**src/rtl/mux_pkg.sv**
```systemverilog
// Shared definitions for the N-to-1 scanning selector: mode encodings and the
// constant-width helper used to size channel indices and the dwell counter.
package mux_pkg;

    typedef enum logic {
        MODE_STATIC = 1'b0,
        MODE_SCAN   = 1'b1
    } mode_e;

    // Ceiling log2 for elaboration-time sizing; clog2(1) is 0.
    function automatic int clog2(input int value);
        int result;
        int rem;
        result = 32'sd0;
        rem    = value - 32'sd1;
        while (rem > 32'sd0) begin
            result = result + 32'sd1;
            rem    = rem >>> 1;
        end
        return result;
    endfunction

endpackage

```
**src/rtl/mux_nto1_scan_channel_scanner.sv**
```systemverilog
// Channel pointer and dwell counter: host select loads, mode-change restart,
// and round-robin advance that skips channels whose valid is low.
module channel_scanner
    import mux_pkg::*;
#(
    parameter int  NUM_CH = 4,
    parameter int  DWELL  = 4,
    localparam int SEL_W  = clog2(NUM_CH)
) (
    input  logic             clock,
    input  logic             reset,
    input  logic             mode,
    input  logic [SEL_W-1:0] sel,
    input  logic             load_sel,
    input  logic [NUM_CH-1:0] in_valid,
    input  logic             accept,
    output logic [SEL_W-1:0] cur_ch
);

    localparam int               CNT_W    = clog2(DWELL) + 1;
    localparam logic [SEL_W:0]   NUM_CH_L = (SEL_W + 1)'(NUM_CH);
    localparam logic [SEL_W-1:0] LAST_CH  = SEL_W'(NUM_CH - 1);
    localparam logic [CNT_W-1:0] CNT_LAST = CNT_W'(DWELL - 1);

    logic [SEL_W-1:0] cur_ch_r;
    logic [CNT_W-1:0] cnt_r;
    logic             prev_mode_r;

    logic             sel_ok_s;
    logic             mode_changed_s;
    logic             leave_ch_s;
    logic [SEL_W-1:0] next_ch_s;

    // Decode the conditions that drive the pointer update.
    always_comb begin
        sel_ok_s       = ({1'b0, sel} < NUM_CH_L);
        mode_changed_s = (mode != prev_mode_r);
        leave_ch_s     = (cnt_r == CNT_LAST) || !in_valid[cur_ch_r];
        if (cur_ch_r == LAST_CH) begin
            next_ch_s = '0;
        end else begin
            next_ch_s = cur_ch_r + SEL_W'(1);
        end
    end

    // Pointer/counter update; earlier branches take priority.
    always_ff @(posedge clock) begin
        // prev_mode tracks mode through reset so leaving reset is not a mode change
        prev_mode_r <= mode;
        if (reset) begin
            cur_ch_r <= '0;
            cnt_r    <= '0;
        end else if (load_sel && sel_ok_s) begin
            cur_ch_r <= sel;
            cnt_r    <= '0;
        end else if (mode_changed_s) begin
            cnt_r    <= '0;
        end else if ((mode == MODE_SCAN) && accept) begin
            if (leave_ch_s) begin
                cur_ch_r <= next_ch_s;
                cnt_r    <= '0;
            end else begin
                cnt_r    <= cnt_r + CNT_W'(1);
            end
        end else if (mode == MODE_STATIC) begin
            cnt_r    <= '0;
        end else begin
            cnt_r    <= cnt_r;
        end
    end

    assign cur_ch = cur_ch_r;

endmodule

```
**src/rtl/mux_nto1_scan.sv**
```systemverilog
// N-to-1 channel selector with static/scan modes feeding a registered
// valid/ready output stage.
module mux_nto1_scan
    import mux_pkg::*;
#(
    parameter int  NUM_CH = 4,
    parameter int  DATA_W = 8,
    parameter int  DWELL  = 4,
    localparam int SEL_W  = clog2(NUM_CH)
) (
    input  logic                     clock,
    input  logic                     reset,
    input  logic [NUM_CH*DATA_W-1:0] in_data,
    input  logic [NUM_CH-1:0]        in_valid,
    input  logic                     mode,
    input  logic [SEL_W-1:0]         sel,
    input  logic                     load_sel,
    output logic [DATA_W-1:0]        out_data,
    output logic                     out_valid,
    output logic [SEL_W-1:0]         out_ch,
    input  logic                     out_ready
);

    logic [DATA_W-1:0] ch_data_s [NUM_CH];
    logic [SEL_W-1:0]  cur_ch_s;
    logic              accept_s;
    logic [DATA_W-1:0] sel_data_s;
    logic              sel_valid_s;

    logic [DATA_W-1:0] out_data_r;
    logic              out_valid_r;
    logic [SEL_W-1:0]  out_ch_r;

    for (genvar i = 0; i < NUM_CH; i++) begin : g_slice
        assign ch_data_s[i] = in_data[i*DATA_W +: DATA_W];
    end

    channel_scanner #(
        .NUM_CH (NUM_CH),
        .DWELL  (DWELL)
    ) u_scanner (
        .clock    (clock),
        .reset    (reset),
        .mode     (mode),
        .sel      (sel),
        .load_sel (load_sel),
        .in_valid (in_valid),
        .accept   (accept_s),
        .cur_ch   (cur_ch_s)
    );

    // Handshake and slice selection for the current channel.
    always_comb begin
        accept_s    = !out_valid_r || out_ready;
        sel_data_s  = ch_data_s[cur_ch_s];
        sel_valid_s = in_valid[cur_ch_s];
    end

    // Output register: capture on accept, hold on stall.
    always_ff @(posedge clock) begin
        if (reset) begin
            out_data_r  <= '0;
            out_valid_r <= 1'b0;
            out_ch_r    <= '0;
        end else if (accept_s) begin
            out_data_r  <= sel_data_s;
            out_valid_r <= sel_valid_s;
            out_ch_r    <= cur_ch_s;
        end else begin
            out_data_r  <= out_data_r;
            out_valid_r <= out_valid_r;
            out_ch_r    <= out_ch_r;
        end
    end

    assign out_data  = out_data_r;
    assign out_valid = out_valid_r;
    assign out_ch    = out_ch_r;

endmodule

```
**config.mk**
```make
export PLATFORM = ihp-sg13g2
export DESIGN_NAME = mux_nto1_scan
export DESIGN_NICKNAME = d
export VERILOG_FILES = /design/src/rtl/mux_pkg.sv /design/src/rtl/mux_nto1_scan_channel_scanner.sv /design/src/rtl/mux_nto1_scan.sv
export SDC_FILE = /design/constraint.sdc
export NUM_CORES = 1
export LEC_CHECK = 0
export ABC_AREA = 1
export BUFFER_PORTS_ARGS = -buffer_cell sg13g2_buf_2
export CAP_MARGIN = 20
export CORE_MARGIN = 24
export CORE_UTILIZATION = 45
export DETAILED_ROUTE_END_ITERATION = 7
export MAX_ROUTING_LAYER = Metal4
export PLACE_DENSITY = 0.73
export SLEW_MARGIN = 20
export SYNTH_ARGS = -nofsm -noshare
export SYNTH_HDL_FRONTEND = slang
export SYNTH_HIERARCHICAL = 1
export SYNTH_SLANG_ARGS = --single-unit
```
**constraint.sdc**
```tcl
create_clock -name clock -period 1.3 [get_ports clock]
set_input_delay 0.065 -clock clock [delete_from_list [all_inputs] [get_ports clock]]
set_output_delay 0.065 -clock clock [all_outputs]
set_load 0.005 [all_outputs]
```
Yosys cells after proc, flatten, opt, wreduce, memory -nomap -nowiden. Index checks and enable logic that the tools add are counted.

Bits of input ports: 43. Output and inout bits: 11. Bits in registers: 17. Word-level logic and storage cells: 38.

Bitwise operators: 1. Eq/ne operators: 5. Multiplexer cells: 13. $add $sub $neg: 2. Magnitude comparators: 2. Reduce and logical (&&, ||, !) cells: 9.

Operators by type and width (number): $bmux 8 s2 (1); $mux 8 (2); $mux 2 (5); $mux 3 (3); $reduce_bool 2->1 (2); $add 3x1->3 const B (1); $eq 3x2->1 const B (1); $ge 3x3->1 const B (1); $lt 2x3->1 const B (1); $not 2->3 (1); $reduce_and 3->1 (1); $reduce_or 3->1 (1); $add 2x1->2 const B (1); $bmux 1 s2 (1); $eq 2x2->1 const B (1); $logic_not 1->1 (2); $logic_or 1x1->1 (2); $ne 2x1->1 const B (1); $ne 2x2->1 const B (1); $logic_and 1x1->1 (1); $mux 1 (1); $ne 1x1->1 (1).

Longest topological paths before layout.
Word-level depth: 8. Depth in mapped cells: 8. Depth with buffers taken out: 8.

Modules after synthesis. The synthesis kept the hierarchy.

By module, submodules not included: mux_nto1_scan (area an instance 1594.9 um^2, instances 1, seq. area each 538.9 um^2, cells each 109); channel_scanner (area an instance 678.5 um^2, instances 1, seq. area each 293.9 um^2, cells each 51).

Least setup slack after synthesis. Ideal clock, no wire load.

Path kind: flip-flop to flip-flop. Start: register u_scanner.cur_ch_r[0], in the netlist u_scanner/cur_ch[0]. End: register u_scanner.cur_ch_r[0], in the netlist u_scanner/cur_ch[0]. Library setup time: 0.122 ns. Path slack: 0.367 ns. Path buffers: 0. Data arrival time: 0.810 ns. Clock period less this slack: 0.933 ns. Data required time: 1.178 ns. Stages on the path, launching flop included: 7. Cell sequence: dfrbpq_1 nand2_1 nand3_1 nand3_1 nand2_2 nand3_1 a21oi_2.

Longest elaborated chain between the ends: 6. Elaborated cells between the ends (all ways): 13. Classes of those cells: add/sub (1); eq/ne (1); mux (7); reduce/logical (4).

Ends and longest elaborated chain: from (decl) (RTL line mux_nto1_scan_channel_scanner.sv:25) `logic [SEL_W-1:0] cur_ch_r;`; from (signal assigned) (RTL line mux_nto1_scan_channel_scanner.sv:54) `cur_ch_r <= sel;`; from (signal assigned) (RTL line mux_nto1_scan_channel_scanner.sv:60) `cur_ch_r <= next_ch_s;`; $add 2x1->2 (tied with other cells) (RTL line mux_nto1_scan_channel_scanner.sv:42) `next_ch_s = cur_ch_r + SEL_W'(1);`; $mux 2 / $mux 1 (equally long branches) (RTL line mux_nto1_scan_channel_scanner.sv:39, mux_nto1_scan_channel_scanner.sv:38); $mux 2 / $logic_not 1->1 (equally long branches) (RTL line mux_nto1_scan_channel_scanner.sv:59, mux_nto1_scan_channel_scanner.sv:38); $mux 2 / $logic_or 1x1->1 (equally long branches) (RTL line mux_nto1_scan_channel_scanner.sv:58, mux_nto1_scan_channel_scanner.sv:38); $mux 2 / $reduce_bool 2->1 (equally long branches); $mux 2 / $reduce_and 3->1 (equally long branches).

Parallel ways exist; a longest one is shown, timed or not. The select of a mux whose other input is x is not followed. A chain may end at the register's enable or synchronous reset.

Worst setup path in the final report.
Start: register u_scanner.cur_ch_r[0], in the netlist u_scanner/cur_ch[0]. End: register out_valid_r, in the netlist out_valid.

Longest elaborated chain between the ends: 2.

Ends and longest elaborated chain: $bmux 1 s2 (RTL line mux_nto1_scan.sv:56) `sel_valid_s = in_valid[cur_ch_s];`; $mux 1 (implied by the code) (RTL line mux_nto1_scan.sv:56); to (signal assigned) (RTL line mux_nto1_scan.sv:67) `out_valid_r <= sel_valid_s;`; to (signal assigned) (RTL line mux_nto1_scan.sv:71) `out_valid_r <= out_valid_r;`; to (decl) (RTL line mux_nto1_scan.sv:31) `logic out_valid_r;`.

Every way passes these cells. The select of a mux whose other input is x is not followed.

==> results.tsv <==
stage	metric	value	unit
clocking	clk buf depth	2	
pwr	Int Pwr	1.03	mW
clocking	CTS root buf	buf_4	
setup_path	critical path type	reg -> reg	
global_route	initial antenna violation count	0	
clocking	H-tree levels	2	
sta	pins over their slew limit	0	
floorplan	initial core utilization	47.0	%
pwr	Clock power frac	21.2	%
logic_synthesis	mux share of post-synthesis cell area	0	%
clocking	Post-CTS Hold Buffers	1	
drt	DR WL/cell	21.3	um
setup_path	R2R cell count	8	
setup_path	crit path DAT	1160	ps
sta	Hold Vio Cnt, Final	0	
floorplan	number of well taps	0	
sta	Achievable Freq	915	MHz
drt	DR vias/cell	4.97	
finish	final core utilization	59.6	%
drt	Final ANT Viol Nets	0	
finish	fin cells	244	
pwr	P_sw	284	uW
pwr	Final Total Pwr	1.31	mW
placed_design	RD Place Congestion	0.705	
logic_synthesis	Post-Syn Area	0.00227	mm^2
clocking	Num Clock Sinks	17	
setup_path	reg-to-reg startpoint	u_scanner/cur_ch[0]$_SDFFE_PP0P_	
drt	drt first-iter violations	54	
setup_path	Critical Path End	out_valid$_SDFFE_PP0P_	
global_route	Metal2 global-route usage	14.2	%
clocking	Resize count post-CTS	0	
job	Max Cap Viol	0	
logic_synthesis	FF+latch count, synth	17	
outcome	status	finished, final reports clean	
clocking	Clock Pin Slew Worst Setup and Hold Paths	40	ps
floorplan	# IOs	54	
global_route	Metal3 Use GR	7.55	%
logic_synthesis	Synth Warn #	4	
pwr	sw frac	21.7	%
pwr	combinational share of power	19.5	%
sta	Final Skew	5.87	ps
setup_path	CP endpoint kind	flop	
global_route	first-pass GRT wire length	8.10	mm
logic_synthesis	sequential fraction of the synthesis area	36.6	%
pwr	Leak	133	nW
global_route	Metal4 Usage GRT	0	%
drt	via count	1213	
global_route	largest net degree at the start of global routing	9	
clocking	CTS tree	built	
logic_synthesis	compound-gate portion of the synthesized area	12.8	%
drt	DRC	0	
clocking	worst skew pair latency	190	ps
sta	RSZ-0062 raised after global routing	false	
placed_design	Placed Cells	235	
global_route	total track usage	7.27	%
sta	max_slew headroom	90.7	%
logic_synthesis	Cell variety after synth	23	
global_route	layer with the highest usage	Metal2	
logic_synthesis	xor/xnor share of the synthesized area	0.638	%
finish	synth-to-layout area growth	26.8	%
sta	crit path time final	1090	ps
logic_synthesis	most area-consuming cells after synthesis	dfrbpq_1 37%, nand2_1 12%, nand3_1 9.2%	
worst_hold_path	Hold Path Class	in -> reg	
logic_synthesis	post-synth top area cell	dfrbpq_1	
setup_path	critical-path maximum fanout	8	
sta	Final setup viols	0	
setup_path	startpoint types	flop	
sta	Final Cycle Share	84.0	%
floorplan	die area	0.0142	mm^2
finish	Fill cells	294	
drt	TritonRoute pass-1 iters	4	
finish	n_diodes	0	
pwr	Flop pwr share	59.3	%
sta	Slew @ Worst Pin	233	ps
setup_path	Crit. Startpoint	u_scanner/cur_ch[0]$_SDFFE_PP0P_	
logic_synthesis	largest family of logic cells by synthesized area	simple AND/OR/NAND/NOR gates	
setup_path	Worst Path Required	1370	ps
sta	Setup TNS Final	0	ps
placed_design	HPWL Detailed	4.39	mm
logic_synthesis	Simple-Gate Fraction of Synth Area	37.2	%
finish	layout cell share with drive strength beyond 1	39.3	%
pwr	power per cell area	454	mW/mm^2
logic_synthesis	post-synthesis cell count	160	
clocking	CTS buffer count	5	
logic_synthesis	share of the synthesized area in the top cell type	36.6	%
global_route	vias in the first global route	1273	
clocking	postcts setup bufs	0	
global_route	grt ovf	0	
pwr	peak supply drop	0.00790	V
sta	max-fanout violation count	0	
finish	Final #Nets	286	
placed_design	PortBufs	53	
floorplan	Die Wd	119	um
drt	WL final	5.20	mm
logic_synthesis	syn_area_per_cell	14.2	um^2
floorplan	core area	0.00483	mm^2
floorplan	FP Rows	18	
floorplan	Die Span Y	119	um
setup_path	r2r setup slk	210	ps
setup_path	worst r2r dst	out_valid$_SDFFE_PP0P_	
how the worst min path moves through the flow:
stage | startpoint | endpoint | slack, ps | depth (start not counted)
final | reset | u_scanner/cur_ch[1]$_SDFFE_PP0P_ | 10 | 2
after global routing | reset | u_scanner/cur_ch[1]$_SDFFE_PP0P_ | 5 | 2
after CTS | reset | u_scanner/cur_ch[1]$_SDFFE_PP0P_ | 8 | 2
after detailed placement | mode | u_scanner/prev_mode_r$_DFF_P_ | 200 | 1
after global placement | mode | u_scanner/prev_mode_r$_DFF_P_ | 190 | 1
after floorplan | mode | u_scanner/prev_mode_r$_DFF_P_ | 100 | 0
cells by family after synthesis:
| group | Yosys count |
|---|---|
| AOI/OAI and AO/OA | 26 |
| other | 2 |
| DFF | 17 |
| xor gates and xnor gates | 1 |
| and+or+nand+nor | 97 |
| buffers and inverters | 17 |
cell usage in the layout (no fill, tap or decap):
master and count:
dfrbpq_1 17, a21oi_2 10, xnor2_1 1, nor3_1 4
o21ai_1 12, inv_1 10, buf_4 6, nand3_1 23
nand2b_2 1, dlygate4sd3_1 1, nor2_1 7, a22oi_1 1
buf_1 12, buf_2 54, nor2b_1 1, nand2_2 19
a21oi_1 3, tiehi 17, nor2_2 3, nand2b_1 2
inv_8 1, nand2_1 37, inv_4 2
power groups by stage:
stage	Clock [mW]	Combinational [mW]	Sequential, mW
final	0.278	0.255	0.777
after global routing	0.310	0.288	0.780
after CTS	0.288	0.257	0.777
after detailed placement	0	0.255	0.785
after global placement	0	0.250	0.783
after floorplan	0	0.173	0.786
critical path, stage by stage (launching register included):
cell	delay, ps
dfrbpq_1	320
buf_2	150
buf_1	200
nor2_2	80
nor2_2	50
nand2_1	60
nand2_1	40
nor2_1	30
nor2b_1	50
stage by stage:
stage	setup WS [ps]	instance area, um^2	hold WS, ps
3_3_place_gp	277	2780	193
4_1_cts	208	2880	7.71
5_1_grt	118	2880	5.12
6_report	208	2880	12.4
2_1_floorplan	367	2380	97.2
3_5_place_dp	237	2780	198
cell usage after synthesis (all sizes together):
| master | number |
|---|---|
| a21oi | 13 |
| a22oi | 1 |
| buf | 7 |
| dfrbpq | 17 |
| inv | 10 |
| nand2 | 56 |
| nand2b | 3 |
| nand3 | 23 |
| nor2 | 10 |
| nor2b | 1 |
| nor3 | 4 |
| o21ai | 12 |
| tiehi | 2 |
| xnor2 | 1 |
registers in the layout, indices dropped and copies added, names as in the netlist:
name	flops
u_scanner/cnt_r	3
u_scanner/prev_mode_r	1
out_valid	1
out_data	8
u_scanner/cur_ch	2
out_ch	2
layer usage:
metal,routed length (um),part of all wire [%]
Metal5,0,0
Metal2,3010,58
Metal3,2070,40
Metal4,115,2.2
cell type report:
cell class / count / area (um^2) / share of cell area (%)
timing repair buffer: 68 / 608 / 21.1
clock buffer: 5 / 72.6 / 2.52
inverter: 10 / 78.0 / 2.71
tie: 17 / 123 / 4.28
clock inverter: 3 / 16.3 / 0.566
sequential: 17 / 833 / 28.9
multi-input combinational: 124 / 1150 / 40.0
(Power assumes the default switching activity.)
